## src/rtl/hazard_stall_ctrl_if.sv

```systemverilog
// hazard_stall_ctrl_if: ID/EX/MEM hazard inputs and stall/flush/counter outputs of the hazard controller
// master: pipeline side (drives hazard inputs); slave: hazard_stall_ctrl (drives stall/flush/counters)
interface hazard_stall_ctrl_if #(
  parameter int ADDRESS_PORT_WIDTH = 5,
  parameter int CNT_WIDTH = 32
);
  logic [ADDRESS_PORT_WIDTH-1:0] ID_RS1, ID_RS2, ID_EX_RD, EX_MEM_RD;
  logic ID_UsesRS1, ID_UsesRS2, ID_IsBranch, BranchTaken;
  logic ID_EX_RegWrite, ID_EX_MemRead, EX_MEM_MemRead;
  logic PC_Write, IF_ID_Write, ID_EX_Bubble, IF_ID_Flush;
  logic [CNT_WIDTH-1:0] StallCycles, FlushCount;
  modport master(
    output ID_RS1, ID_RS2, ID_EX_RD, EX_MEM_RD, ID_UsesRS1, ID_UsesRS2, ID_IsBranch, BranchTaken,
           ID_EX_RegWrite, ID_EX_MemRead, EX_MEM_MemRead,
    input  PC_Write, IF_ID_Write, ID_EX_Bubble, IF_ID_Flush, StallCycles, FlushCount
  );
  modport slave(
    input  ID_RS1, ID_RS2, ID_EX_RD, EX_MEM_RD, ID_UsesRS1, ID_UsesRS2, ID_IsBranch, BranchTaken,
           ID_EX_RegWrite, ID_EX_MemRead, EX_MEM_MemRead,
    output PC_Write, IF_ID_Write, ID_EX_Bubble, IF_ID_Flush, StallCycles, FlushCount
  );
endinterface

```

## src/rtl/hazard_stall_ctrl.sv

```systemverilog
// hazard_stall_ctrl: ID-stage load-use / branch-operand stall and branch flush control with saturating perf counters
// clk, reset (sync, active-high); bus (slave): ID sources, EX/MEM producers in; PC/IF_ID/ID_EX controls and counters out
module hazard_stall_ctrl #(
  parameter int ADDRESS_PORT_WIDTH = 5,
  parameter int CNT_WIDTH = 32
) (
  input logic clk,
  input logic reset,
  hazard_stall_ctrl_if.slave bus
);
  typedef enum logic {RUN, HOLD} state_t;
  localparam logic [ADDRESS_PORT_WIDTH-1:0] X0 = '0;
  state_t state, nextState;
  logic rem, nextRem;
  logic hitEx, hitMem, loadUse, brLoadEx, brLoadMem, stall;
  logic [CNT_WIDTH-1:0] stallCycles, flushCount;
  // x0 is hardwired zero, so a producer targeting it never creates a dependency
  assign hitEx = (bus.ID_UsesRS1 && bus.ID_RS1 == bus.ID_EX_RD ||
                  bus.ID_UsesRS2 && bus.ID_RS2 == bus.ID_EX_RD) && bus.ID_EX_RD != X0;
  assign hitMem = (bus.ID_UsesRS1 && bus.ID_RS1 == bus.EX_MEM_RD ||
                   bus.ID_UsesRS2 && bus.ID_RS2 == bus.EX_MEM_RD) && bus.EX_MEM_RD != X0;
  // ALU producers in EX are forwarded into ID, so only loads stall a branch
  assign loadUse = bus.ID_EX_MemRead && hitEx;
  assign brLoadEx = bus.ID_IsBranch && loadUse;
  assign brLoadMem = bus.ID_IsBranch && bus.EX_MEM_MemRead && hitMem;
  always_comb begin
    nextState = state;
    nextRem = rem;
    stall = 1'b0;
    if (state == HOLD) begin
      stall = 1'b1;
      nextState = rem ? HOLD : RUN;
      nextRem = rem ? 1'b0 : rem;
    end else if (brLoadEx) begin
      stall = 1'b1;
      nextState = HOLD;
      nextRem = 1'b0;
    end else if (loadUse || brLoadMem) begin
      stall = 1'b1;
    end
    if (reset) begin
      stall = 1'b0;
      nextState = RUN;
      nextRem = 1'b0;
    end
  end
  // an unresolved branch cannot redirect, so a stall masks BranchTaken
  assign bus.PC_Write = !stall;
  assign bus.IF_ID_Write = !stall;
  assign bus.ID_EX_Bubble = stall;
  assign bus.IF_ID_Flush = !reset && !stall && bus.BranchTaken;
  assign bus.StallCycles = stallCycles;
  assign bus.FlushCount = flushCount;
  always_ff @(posedge clk) begin
    if (reset) begin
      state <= RUN;
      rem <= 1'b0;
      stallCycles <= '0;
      flushCount <= '0;
    end else begin
      state <= nextState;
      rem <= nextRem;
      if (stall && !(&stallCycles)) stallCycles <= stallCycles + CNT_WIDTH'(1);
      if (bus.IF_ID_Flush && !(&flushCount)) flushCount <= flushCount + CNT_WIDTH'(1);
    end
  end
endmodule

```

## src/flat_wrapper.sv

```systemverilog
// flat-port wrapper written by rule: the top's interface ports become plain ports
module hazard_stall_ctrl_flat 
#(
  parameter int ADDRESS_PORT_WIDTH = 5,
  parameter int CNT_WIDTH = 32
)
  (clk, reset, bus_ID_RS1, bus_ID_RS2, bus_ID_EX_RD, bus_EX_MEM_RD, bus_ID_UsesRS1, bus_ID_UsesRS2, bus_ID_IsBranch, bus_BranchTaken, bus_ID_EX_RegWrite, bus_ID_EX_MemRead, bus_EX_MEM_MemRead, bus_PC_Write, bus_IF_ID_Write, bus_ID_EX_Bubble, bus_IF_ID_Flush, bus_StallCycles, bus_FlushCount);
  hazard_stall_ctrl_if #(.ADDRESS_PORT_WIDTH(ADDRESS_PORT_WIDTH), .CNT_WIDTH(CNT_WIDTH)) bus_i ();
  input logic clk;
  input logic reset;
  input wire logic [$bits(bus_i.ID_RS1)-1:0] bus_ID_RS1;
  input wire logic [$bits(bus_i.ID_RS2)-1:0] bus_ID_RS2;
  input wire logic [$bits(bus_i.ID_EX_RD)-1:0] bus_ID_EX_RD;
  input wire logic [$bits(bus_i.EX_MEM_RD)-1:0] bus_EX_MEM_RD;
  input wire logic [$bits(bus_i.ID_UsesRS1)-1:0] bus_ID_UsesRS1;
  input wire logic [$bits(bus_i.ID_UsesRS2)-1:0] bus_ID_UsesRS2;
  input wire logic [$bits(bus_i.ID_IsBranch)-1:0] bus_ID_IsBranch;
  input wire logic [$bits(bus_i.BranchTaken)-1:0] bus_BranchTaken;
  input wire logic [$bits(bus_i.ID_EX_RegWrite)-1:0] bus_ID_EX_RegWrite;
  input wire logic [$bits(bus_i.ID_EX_MemRead)-1:0] bus_ID_EX_MemRead;
  input wire logic [$bits(bus_i.EX_MEM_MemRead)-1:0] bus_EX_MEM_MemRead;
  output wire logic [$bits(bus_i.PC_Write)-1:0] bus_PC_Write;
  output wire logic [$bits(bus_i.IF_ID_Write)-1:0] bus_IF_ID_Write;
  output wire logic [$bits(bus_i.ID_EX_Bubble)-1:0] bus_ID_EX_Bubble;
  output wire logic [$bits(bus_i.IF_ID_Flush)-1:0] bus_IF_ID_Flush;
  output wire logic [$bits(bus_i.StallCycles)-1:0] bus_StallCycles;
  output wire logic [$bits(bus_i.FlushCount)-1:0] bus_FlushCount;
  assign bus_i.ID_RS1 = bus_ID_RS1;
  assign bus_i.ID_RS2 = bus_ID_RS2;
  assign bus_i.ID_EX_RD = bus_ID_EX_RD;
  assign bus_i.EX_MEM_RD = bus_EX_MEM_RD;
  assign bus_i.ID_UsesRS1 = bus_ID_UsesRS1;
  assign bus_i.ID_UsesRS2 = bus_ID_UsesRS2;
  assign bus_i.ID_IsBranch = bus_ID_IsBranch;
  assign bus_i.BranchTaken = bus_BranchTaken;
  assign bus_i.ID_EX_RegWrite = bus_ID_EX_RegWrite;
  assign bus_i.ID_EX_MemRead = bus_ID_EX_MemRead;
  assign bus_i.EX_MEM_MemRead = bus_EX_MEM_MemRead;
  assign bus_PC_Write = bus_i.PC_Write;
  assign bus_IF_ID_Write = bus_i.IF_ID_Write;
  assign bus_ID_EX_Bubble = bus_i.ID_EX_Bubble;
  assign bus_IF_ID_Flush = bus_i.IF_ID_Flush;
  assign bus_StallCycles = bus_i.StallCycles;
  assign bus_FlushCount = bus_i.FlushCount;
  hazard_stall_ctrl #(.ADDRESS_PORT_WIDTH(ADDRESS_PORT_WIDTH), .CNT_WIDTH(CNT_WIDTH)) u_core (.clk(clk), .reset(reset), .bus(bus_i));
endmodule
```

## config.mk

```make
export PLATFORM = ihp-sg13g2
export DESIGN_NAME = hazard_stall_ctrl_flat
export DESIGN_NICKNAME = d
export VERILOG_FILES = /design/src/rtl/hazard_stall_ctrl_if.sv /design/src/rtl/hazard_stall_ctrl.sv /design/src/flat_wrapper.sv
export SDC_FILE = /design/constraint.sdc
export NUM_CORES = 1
export LEC_CHECK = 0
export BUFFER_PORTS_ARGS = -buffer_cell sg13g2_buf_2
export CORE_ASPECT_RATIO = 0.75
export CORE_UTILIZATION = 56
export DETAILED_ROUTE_END_ITERATION = 7
export GPL_ROUTABILITY_DRIVEN = 1
export PLACE_DENSITY_LB_ADDON = 0.05
export SETUP_SLACK_MARGIN = 0.2
export SYNTH_ARGS = -nofsm -noshare
export SYNTH_HDL_FRONTEND = slang
export SYNTH_SLANG_ARGS = --single-unit
```

## constraint.sdc

```tcl
create_clock -name clk -period 1.9 [get_ports clk]
set_input_delay 0.285 -clock clk [delete_from_list [all_inputs] [get_ports clk]]
set_output_delay 0.285 -clock clk [all_outputs]
set_load 0.005 [all_outputs]
```

# After elaboration in Yosys (flattened, before gate mapping)
# Index checks and enable logic that the tools add are counted.
# totals
memories	0
output_inout_bits	68
inputBits	29
ff_bits	65
latch_bits	0
romBits	0
ram_bits	0
# classes
order_cmp	0
n_shift	0
muxes	5
reduce_logical	26
n_addsub	2
mul	0
n_eq_ne	4
div_mod_pow	0
n_bitwise	0
# op_table
cell	count
$add A32 B1 Y32 const B	2
$reduce_and A32 Y1	2
$eq A5 B5 Y1	4
$logic_and A1 B1 Y1	14
$reduce_bool A5 Y1	2
$mux W1	5
$logic_not A1 Y1	4
$logic_or A1 B1 Y1	3
$reduce_or A2 Y1	1

# Depth between registers and ports, before layout
# Gate-level depths: netlist (run 1).
# depth
word_depth	14
mapped_depth	11
depth_no_buf	7

# Least setup slack after synthesis (run 1)
# No wires, ideal clock.
# synth_timing
kind	in2out
start	input port bus_ID_EX_RD[0]
end	output port bus_PC_Write
slack_ps	304
path_buffers	4
cell_stages	10
t_required_ps	1615
arrival_ps	1311
path_cell_list	xor2_1 > nor4_1 > a22oi_1 > or2_1 > nand3b_1 > buf_1 > buf_2 > buf_2 > nand2b_1 > buf_1
# synth_between
elab_chain_len	11
elab_cells_between_ends	15
# synth_lines
element	line	rtl
start, declared	flat_wrapper.sv:13	input wire logic [$bits(bus_i.ID_EX_RD)-1:0] bus_ID_EX_RD;
$eq A5 B5 Y1 (on tied branches)	hazard_stall_ctrl.sv:18, hazard_stall_ctrl.sv:19	
$logic_and A1 B1 Y1 (on tied branches)	hazard_stall_ctrl.sv:18, hazard_stall_ctrl.sv:19	
$logic_or A1 B1 Y1	hazard_stall_ctrl.sv:18	assign hitEx = (bus.ID_UsesRS1 && bus.ID_RS1 == bus.ID_EX_RD ||
$logic_and A1 B1 Y1 (*)	hazard_stall_ctrl.sv:19	bus.ID_UsesRS2 && bus.ID_RS2 == bus.ID_EX_RD) && bus.ID_EX_RD != X0;
$logic_and A1 B1 Y1 (*)	hazard_stall_ctrl.sv:23	assign loadUse = bus.ID_EX_MemRead && hitEx;
$logic_or A1 B1 Y1	hazard_stall_ctrl.sv:38	end else if (loadUse || brLoadMem) begin
$mux W1	hazard_stall_ctrl.sv:38	
$mux W1 (*)	hazard_stall_ctrl.sv:34	end else if (brLoadEx) begin
$mux W1 (*)	hazard_stall_ctrl.sv:30	if (state == HOLD) begin
$mux W1 (*)	hazard_stall_ctrl.sv:41	if (reset) begin
$logic_not A1 Y1 (*)	--	
end, declared	flat_wrapper.sv:22	output wire logic [$bits(bus_i.PC_Write)-1:0] bus_PC_Write;
# Every way passes the cells marked *; elsewhere a longest branch is shown, timed or not.

# Worst setup path in the final report (run 1)
# layout_timing
start	register u_core.flushCount[2] (netlist: u_core.bus.FlushCount[2])
end	register u_core.flushCount[24] (netlist: u_core.bus.FlushCount[24])
# layout_between
elab_chain_len	3
elab_cells_between_ends	4
# layout_lines
element	line	rtl
start, declared	hazard_stall_ctrl.sv:16	logic [CNT_WIDTH-1:0] stallCycles, flushCount;
start signal, assigned	hazard_stall_ctrl.sv:64	if (bus.IF_ID_Flush && !(&flushCount)) flushCount <= flushCount + CNT_WIDTH'(1);
parallel branches: the longest is 3 deep, another holds $add A32 B1 Y32	--	
# Parallel ways; which one is timed is not known.
# A chain may end at the register's enable or synchronous reset.

==> impl_metrics.ini, run 1 <==
[sta]
min_period_over_period_pct = 86.59
max_freq_mhz = 607.8
period_minus_slack_ns = 1.645
final-max-slew-violation-count = 0
whs_ns = 0.1171
number_of_hold_violations_in_the_final_report = 0
grt_setup_unrepaired = no
pins_over_their_fanout_limit = 1
setup_slack_ns = 0.2548
clock-skew-final_ns = 0.008827
max_slew.worst_pin.slew_ns = 0.2191
slew_headroom_pct = 91.26
totalNegativeSetupSlack_ns = 0
final-setup-viol-count = 0

[route]
vias = 3950
wl_per_cell_um = 22.51
drt_pass1_iterations = 4
detail_route.iter0.violations = 332
detailed_route_vias_per_instance = 5.700
antenna_violating_nets_post_route = 0
route.final.wire_length_mm = 15.60
remaining_drc_errors = 0

[yosys]
synth_top_cell_by_area = sg13g2_dfrbpq_1
synth_area_mm2 = 0.007523
syn-instance-count = 476
synth_seq_cells = 65
library_cell_with_the_highest_instance_count_after_synthesis = sg13g2_dfrbpq_1
yosys_warnings = 1
post_synth_main_area_contributors = sg13g2_dfrbpq_1, sg13g2_mux2_1, sg13g2_nor2_1
synthFlopType = sg13g2_dfrbpq_1
synthDominantCellAreaShare_pct = 42.33
avgSynthCellArea_um2 = 15.80
synth_sequential_area_ratio_pct = 42.33
netlist-cell-type-count = 37
synth_common_cells = sg13g2_dfrbpq_1, sg13g2_nor2_1, sg13g2_a21oi_1, sg13g2_nand4_1

[cells_and_area]
nets = 709
fill_cells = 609
layout.area.seq_mm2 = 0.003184
num_antenna_cells = 0
final_core_util_pct = 72.62
multiInputGateArea_mm2 = 0.003866
design_area_mm2 = 0.009524
syn_to_final_growth_pct = 26.60
drive_above_1_share_pct = 22.08

[power_and_ir_drop]
power.density_mw_per_mm2 = 323.5
vdd_ir_drop_max_mv = 7.228
leakagePower_nw = 279.1

[global_routing]
antenna_found_initial = 0
grt_first_pass_wirelength_mm = 24.48
grt-ovfl-total = 0
first_global_vias = 3989
global_route.usage.total_pct = 9.320
pin_count_of_the_biggest_net_entering_global_routing = 17

[placed_design]
place.port_buffers = 95
finalWeightedCongestion = 0.5467
place_hpwl_mm = 12.09
dpl-instance-area_mm2 = 0.008818
pre_cts_slack_ns = 0.1674

[floorplanning]
number_of_ports_placed_on_the_die_boundary = 97
core_region_area_mm2 = 0.01311
floorplan.tapcells = 0
placement_rows = 26
dieArea_mm2 = 0.02286
die_width_um = 168.8
die_y_um = 135.4
initial_utilization_pct = 57.36

[hold_path]
hold_end = u_core.state$_SDFF_PP0_
beginning_of_the_worst_hold_path = bus_ID_IsBranch
worst_hold_path_type = in2reg
min_path_cells = 2

[critical_path]
timing.reg2reg.setup_slack_ns = 0.25
reg2reg_from = u_core.bus.FlushCount[2]$_SDFFE_PP0P_
critPathRequiredTime_ns = 2.11
critPathKind = reg2reg
worst_path_dominant_cell_family = simple AND/OR/NAND/NOR gates
worstSetupEndpointType = flip-flop
crit_slowest_cell = sg13g2_or4_1
critical_path.startpoint_type = flip-flop
critical-path-max-stage-delay_ns = 0.25
worstPathBufferInverterCount = 1
cp_data_arrival_time_ns = 1.86
path_cells = and4_1 -> nand2_2 -> nor2_2 -> nand4_1 -> or4_1 -> buf_1 -> nor4_2 -> mux2_1
worst_r2r_endpoint = u_core.bus.FlushCount[24]$_SDFFE_PP0P_
timing.critical_path.fanout_max = 6
worstRegToRegCells = 8

[cts]
cts-htree-levels = 4
clkSinkCount = 65
tritoncts.num_buffers = 17
clock_latency_ns = 0.34
ctsRootBufferMaster = sg13g2_buf_4
ctsLongestPathBuffers = 2
tritoncts = done
cts.hold.buffers_added = 0
cts.reportedPaths.clkPinSlew_ns = 0.03

[outcome]
violations = fanout limit
run_status = finished, violations left

[flow_run]
cap_violations = 0
## flip-flops by register name (all words and copies together) (netlist names)
name and cells:
u_core.state 1, u_core.bus.FlushCount 32, u_core.bus.StallCycles 32
## worst max path at each step
stage	start	endpoint	cells after the start
after floorplan	bus_ID_EX_RD[0]	bus_PC_Write	10
after global placement	bus_ID_EX_RD[0]	u_core.bus.StallCycles[25]$_SDFFE_PP0P_	10
after detailed placement	bus_ID_EX_RD[0]	u_core.bus.StallCycles[10]$_SDFFE_PP0P_	10
after CTS	u_core.bus.FlushCount[13]$_SDFFE_PP0P_	u_core.bus.FlushCount[9]$_SDFFE_PP0P_	9
after global routing	u_core.bus.FlushCount[2]$_SDFFE_PP0P_	u_core.bus.FlushCount[24]$_SDFFE_PP0P_	8
final	u_core.bus.FlushCount[2]$_SDFFE_PP0P_	u_core.bus.FlushCount[24]$_SDFFE_PP0P_	8
## power breakdown
| group | internal (mW) | switching, mW |
|---|---|---|
| combinational | 0.0595 | 0.0884 |
| clock | 0.658 | 0.416 |
| sequential | 1.86 | 0.00404 |
## cell families after synthesis
group,Yosys count,share of synthesized area [%]
compound gates,63,8.127
xor+xnor,24,4.631
buf+inv,59,6.826
flops,65,42.33
mux,26,6.271
other cells,1,0.09648
simple gates,238,31.72
## final cells by class
class / instances / area share (%)
repair buffers: 154 / 14.56
multi-input cells: 351 / 40.60
flip-flops and latches: 65 / 33.43
clock buffers: 17 / 4.115
clock inverters: 15 / 0.8573
inverters: 26 / 1.486
tie cells: 65 / 4.953
## stage by stage
stage	std cells	total power, mW
after floorplan	540	1.961
after global placement	640	2.011
after detailed placement	640	2.018
after CTS	676	3.090
after global routing	693	3.180
final	693	3.081
## layout by cell type (no fill, tap or decap), types with 3 or more instances in the layout
| cell | instances |
|---|---|
| sg13g2_and3_1 | 5 |
| sg13g2_a21oi_1 | 29 |
| sg13g2_xnor2_1 | 8 |
| sg13g2_a21o_1 | 4 |
| sg13g2_buf_2 | 108 |
| sg13g2_inv_1 | 41 |
| sg13g2_nand2b_2 | 3 |
| sg13g2_nor2b_1 | 26 |
| sg13g2_buf_1 | 41 |
| sg13g2_and4_1 | 8 |
| sg13g2_tiehi | 65 |
| sg13g2_xor2_1 | 16 |
| sg13g2_nand4_1 | 29 |
| sg13g2_nand2_2 | 4 |
| sg13g2_nand3b_1 | 6 |
| sg13g2_nand2_1 | 17 |
| sg13g2_o21ai_1 | 24 |
| sg13g2_nor4_2 | 9 |
| sg13g2_mux2_1 | 26 |
| sg13g2_a221oi_1 | 4 |
| sg13g2_dfrbpq_1 | 65 |
| sg13g2_nand3_1 | 25 |
| sg13g2_or3_1 | 13 |
| sg13g2_nor3_1 | 16 |
| sg13g2_nor2_1 | 45 |
| sg13g2_or4_1 | 3 |
| sg13g2_and2_1 | 10 |
| sg13g2_buf_8 | 20 |
| sg13g2_nor4_1 | 10 |
## repair_timing
item / in CTS / in global routing
setup buffers: 4 / 17
endpoints found under the setup margin: 5 / 39
gates resized for setup: 0 / 10
pin swaps: 2 / 12
## metal layers
layer | vias up | global-route usage, % | wire, um
Metal5 | - | 0 | 0
Metal4 | 0 | 0.3304 | 502
Metal3 | 103 | 14.81 | 6853
Metal2 | 1748 | 23.27 | 8240
Metal1 | 2099 | - | -
No activity file was read; power rests on OpenSTA's default activity.
==> run 2, diff against run 1 <==
--- a/config.mk
+++ b/config.mk
@@ -5,7 +5,7 @@
 export SDC_FILE = /design/constraint.sdc
 export NUM_CORES = 1
 export LEC_CHECK = 0
-export BUFFER_PORTS_ARGS = -buffer_cell sg13g2_buf_2
+export BUFFER_PORTS_ARGS = -buffer_cell sg13g2_buf_4
 export CORE_ASPECT_RATIO = 0.75
 export CORE_UTILIZATION = 56
 export DETAILED_ROUTE_END_ITERATION = 7
==> run 2 against run 1 <==
Compared with the run above: the run still ends with fanout limit unresolved; largest cell class unchanged; largest power group unchanged; sequential power barely moved; setup slack better by 0.024 ns; worst hold slack got worse by 0.0032 ns.
==> impl_metrics.ini, run 2 (synthesis gave the netlist of run 1 again) <==
[sta]
number_of_hold_violations_in_the_final_report = 0
pins_over_their_fanout_limit = 1
whs_ns = 0.1139
slew_headroom_pct = 89.36
period_minus_slack_ns = 1.621
min_period_over_period_pct = 85.33
max_freq_mhz = 616.8
totalNegativeSetupSlack_ns = 0
grt_setup_unrepaired = yes
final-max-slew-violation-count = 0
final-setup-viol-count = 0
max_slew.worst_pin.slew_ns = 0.2669
clock-skew-final_ns = 0.003300

[floorplanning]
die_y_um = 135.4
floorplan.tapcells = 0
initial_utilization_pct = 57.36
die_width_um = 168.8
number_of_ports_placed_on_the_die_boundary = 97
placement_rows = 26
core_region_area_mm2 = 0.01311
dieArea_mm2 = 0.02286

[critical_path]
critPathRequiredTime_ns = 1.62
critPathKind = in2out
worstRegToRegCells = 8
worstSetupEndpointType = output port
cp_data_arrival_time_ns = 1.34
critical_path.startpoint_type = input pin
timing.critical_path.fanout_max = 4

[route]
detailed_route_vias_per_instance = 5.773
wl_per_cell_um = 23.15
remaining_drc_errors = 0
antenna_violating_nets_post_route = 0
drt_pass1_iterations = 4
vias = 3966
detail_route.iter0.violations = 261
route.final.wire_length_mm = 15.90

[cts]
cts.reportedPaths.clkPinSlew_ns = 0.03
clock_latency_ns = 0.33
tritoncts.num_buffers = 17
cts-htree-levels = 4
tritoncts = done
ctsRootBufferMaster = sg13g2_buf_4
clkSinkCount = 65
ctsLongestPathBuffers = 2
cts.hold.buffers_added = 0

[power_and_ir_drop]
power.density_mw_per_mm2 = 309.5
leakagePower_nw = 266.0
power.share.switching_pct = 16.26
power_report.internal_total_mw = 2.585
power_frac_seq_pct = 60.3
netsw_mw = 0.5021
clockPowerShare_pct = 34.6
power_frac_comb_pct = 5.2
vdd_ir_drop_max_mv = 3.211

[flow_run]
cap_violations = 0

[cells_and_area]
final_core_util_pct = 76.07
num_antenna_cells = 0
layout_commonest_cell = sg13g2_buf_4
drive_above_1_share_pct = 21.25
most-common-layout-cells = sg13g2_buf_4, sg13g2_dfrbpq_1, sg13g2_tiehi
syn_to_final_growth_pct = 32.61
nets = 703

[placed_design]
place.port_buffers = 95
finalWeightedCongestion = 0.5360
place_hpwl_mm = 12.48

[hold_path]
min_path_cells = 2
worst_hold_path_type = in2reg

[outcome]
run_status = finished, violations left
violations = fanout limit

[global_routing]
first_global_vias = 4059
pin_count_of_the_biggest_net_entering_global_routing = 17
grt-ovfl-total = 0
antenna_found_initial = 0
global_route.usage.total_pct = 9.589
grt_first_pass_wirelength_mm = 25.23
-- run 2: what timing repair did --
action / 4_1_cts / 5_1_grt
pin swaps: 1 / 9
resized for setup: 0 / 11
setup buffers: 2 / 14
setup endpoints to repair: 4 / 39
-- run 2: cell type report --
class | instances | area [um^2]
Sequential cell | 65 | 3184
Clock buffer | 17 | 391.9
Timing Repair Buffer | 148 | 1831
Clock inverter | 15 | 81.65
Fill cell | 559 | 3139
Tie cell | 65 | 471.7
Inverter | 26 | 141.5
Multi-Input combinational cell | 351 | 3874
-- run 2: layer usage --
metal / wire length [um] / track usage [%] / up-vias
Metal5: 0 / 0 / -
Metal4: 564 / 0.08259 / 0
Metal3: 7023 / 14.94 / 104
Metal2: 8315 / 24.59 / 1783
Metal1: - / - / 2079
-- run 2: through the flow --
step | total power [mW] | instance area [um^2] | setup WS [ns] | std cells
6_report | 3.087 | 9976 | 0.2788 | 687
5_1_grt | 3.202 | 9976 | 0.1815 | 687
4_1_cts | 3.101 | 9810 | 0.2222 | 673
3_5_place_dp | 2.032 | 9321 | 0.1185 | 639
3_3_place_gp | 2.026 | 9321 | 0.1647 | 639
2_1_floorplan | 1.961 | 7987 | 0.3035 | 540
-- run 2: critical path, stage by stage --
cell             delay [ns]
sg13g2_buf_4           0.07
sg13g2_xor2_1          0.11
sg13g2_nor4_1          0.17
sg13g2_a22oi_1         0.15
sg13g2_or2_1           0.17
sg13g2_nand3b_1        0.09
sg13g2_buf_8           0.10
sg13g2_nand2b_2        0.06
sg13g2_inv_1           0.04
sg13g2_buf_4           0.08
-- run 2: power groups by stage --
stage / sequential, mW / clock [mW] / combinational, mW
final: 1.86 / 1.07 / 0.160
after global routing: 1.86 / 1.17 / 0.175
after global placement: 1.88 / 0 / 0.148
after CTS: 1.86 / 1.09 / 0.153
after floorplan: 1.88 / 0 / 0.0832
after detailed placement: 1.88 / 0 / 0.152
-- run 2: final timing paths --
check / startpoint / end / slack, ns
setup reg to reg: u_core.bus.FlushCount[1]$_SDFFE_PP0P_ / u_core.bus.FlushCount[14]$_SDFFE_PP0P_ / 0.31
setup / recovery: bus_ID_EX_RD[2] / bus_ID_EX_Bubble / 0.28
hold reg to reg: u_core.bus.StallCycles[31]$_SDFFE_PP0P_ / u_core.bus.StallCycles[31]$_SDFFE_PP0P_ / 0.33
hold / removal: bus_ID_IsBranch / u_core.state$_SDFF_PP0_ / 0.11
==> run 3, diff against run 2 <==
--- a/config.mk
+++ b/config.mk
@@ -5,10 +5,10 @@
 export SDC_FILE = /design/constraint.sdc
 export NUM_CORES = 1
 export LEC_CHECK = 0
-export BUFFER_PORTS_ARGS = -buffer_cell sg13g2_buf_4
 export CORE_ASPECT_RATIO = 0.75
-export CORE_UTILIZATION = 56
+export CORE_UTILIZATION = 60
 export DETAILED_ROUTE_END_ITERATION = 7
+export DONT_BUFFER_PORTS = 1
 export GPL_ROUTABILITY_DRIVEN = 1
 export PLACE_DENSITY_LB_ADDON = 0.05
 export SETUP_SLACK_MARGIN = 0.2
==> run 3 against run 2 <==
Compared with the run above: the run still ends with fanout limit unresolved; clock skew is 0.0012 ns higher; final cell count is 16% lower; sequential share of layout area is 5.8 points higher; global-route usage is 0.58 points lower; flip-flop and latch count stayed put.
==> impl_metrics.ini, run 3 (synthesis gave the netlist of run 1 again) <==
[sta]
max_freq_mhz = 629.7
max_slew.worst_pin.slew_ns = 0.2847
totalNegativeSetupSlack_ns = 0
number_of_hold_violations_in_the_final_report = 0
min_period_over_period_pct = 83.58
period_minus_slack_ns = 1.588
clock-skew-final_ns = 0.004543
final-setup-viol-count = 0
final-max-slew-violation-count = 0
slew_headroom_pct = 88.65
pins_over_their_fanout_limit = 1
grt_setup_unrepaired = yes

[floorplanning]
initial_utilization_pct = 61.88
placement_rows = 25
number_of_ports_placed_on_the_die_boundary = 97
dieArea_mm2 = 0.02168
die_width_um = 164.3
die_y_um = 132.0
core_region_area_mm2 = 0.01216
floorplan.tapcells = 0

[cts]
cts-htree-levels = 4
ctsRootBufferMaster = sg13g2_buf_4
ctsLongestPathBuffers = 2
clkSinkCount = 65
clock_latency_ns = 0.34
cts.hold.buffers_added = 0
tritoncts = done
tritoncts.num_buffers = 17
cts.reportedPaths.clkPinSlew_ns = 0.03

[critical_path]
timing.critical_path.fanout_max = 7
worstSetupEndpointType = flip-flop
critPathKind = reg2reg
critical_path.startpoint_type = flip-flop
critical-path-max-stage-delay_ns = 0.23
cp_data_arrival_time_ns = 1.81
crit_slowest_cell = sg13g2_dfrbpq_1
critPathRequiredTime_ns = 2.12
path_cells = nand4_1 -> nor4_2 -> buf_1 -> nand2_2 -> inv_1 -> and4_1 -> mux2_1

[route]
route.final.wire_length_mm = 14.38
vias = 3535
detailed_route_vias_per_instance = 6.127
drt_pass1_iterations = 4
detail_route.iter0.violations = 350
antenna_violating_nets_post_route = 0
wl_per_cell_um = 24.92
remaining_drc_errors = 0

[power_and_ir_drop]
vdd_ir_drop_max_mv = 5.754
power.density_mw_per_mm2 = 357.4
leakagePower_nw = 267.5
design_power_mw = 3.016

[flow_run]
cap_violations = 0

[cells_and_area]
nets = 593
syn_to_final_growth_pct = 12.16
most-common-layout-cells = sg13g2_dfrbpq_1, sg13g2_tiehi, sg13g2_nor2_1
num_antenna_cells = 0
drive_above_1_share_pct = 7.799
design_area_mm2 = 0.008437
final_core_util_pct = 69.40

[outcome]
run_status = finished, violations left
violations = fanout limit

[placed_design]
place.port_buffers = 0
place_hpwl_mm = 10.72
finalWeightedCongestion = 0.5986
dpl-instance-area_mm2 = 0.007844

[global_routing]
grt_first_pass_wirelength_mm = 22.37
antenna_found_initial = 0
grt-ovfl-total = 0
pin_count_of_the_biggest_net_entering_global_routing = 93
global_route.usage.total_pct = 9.004
first_global_vias = 3446

[hold_path]
worst_hold_path_type = in2reg
-- run 3: final cells by class --
type	count	area (um^2)
multi-input cells	351	3832
clock inverters	15	81.65
flip-flops and latches	65	3184
tie cells	65	471.7
fillers	598	3720
inverters	26	141.5
repair buffers	38	333.9
clock buffers	17	391.9
-- run 3: worst paths after layout --
check                                            end  cells past startpoint                                    start  slack (ns)
max          u_core.bus.StallCycles[21]$_SDFFE_PP0P_                      7  u_core.bus.StallCycles[10]$_SDFFE_PP0P_        0.31
min            u_core.bus.FlushCount[8]$_SDFFE_PP0P_                      1                                    reset       0.004
max reg2reg  u_core.bus.StallCycles[21]$_SDFFE_PP0P_                      7  u_core.bus.StallCycles[10]$_SDFFE_PP0P_        0.31
min reg2reg   u_core.bus.FlushCount[29]$_SDFFE_PP0P_                      2   u_core.bus.FlushCount[29]$_SDFFE_PP0P_        0.34
-- run 3: timing repair --
action / CTS / global route
pin swaps: 1 / 9
hold endpoints to repair: 0 / 0
endpoints found under the setup margin: 5 / 37
gates resized for setup: 0 / 5
cloned: 0 / 0
setup buffers: 0 / 12
-- run 3: power breakdown --
part | internal, mW | switching (mW)
Combinational | 0.0349 | 0.0492
Clock | 0.658 | 0.413
Sequential | 1.86 | 0.00467
Total | 2.55 | 0.467
-- run 3: worst max-delay path: cells and delay by family (launching register included) --
family	cells	cell delay [ns]
multiplexers	1	0.17
AND/OR/NAND/NOR	4	0.75
flip-flops	1	0.23
buffers and inverters	2	0.31
-- run 3: per-layer routing --
layer	GRT usage [%]	wire length [um]
Metal5	0	7
Metal4	0	374
Metal3	14.93	6544
Metal2	21.70	7450
-- run 3: per-stage QoR --
step	setup WS, ns	hold slack (ns)	cells
5_1_grt	0.1892	0.008246	577
4_1_cts	0.1996	0.01474	565
3_5_place_dp	0.1231	0.3351	533
3_3_place_gp	0.1747	0.3294	533
6_report	0.3119	0.003717	577
2_1_floorplan	0.3035	0.2926	540
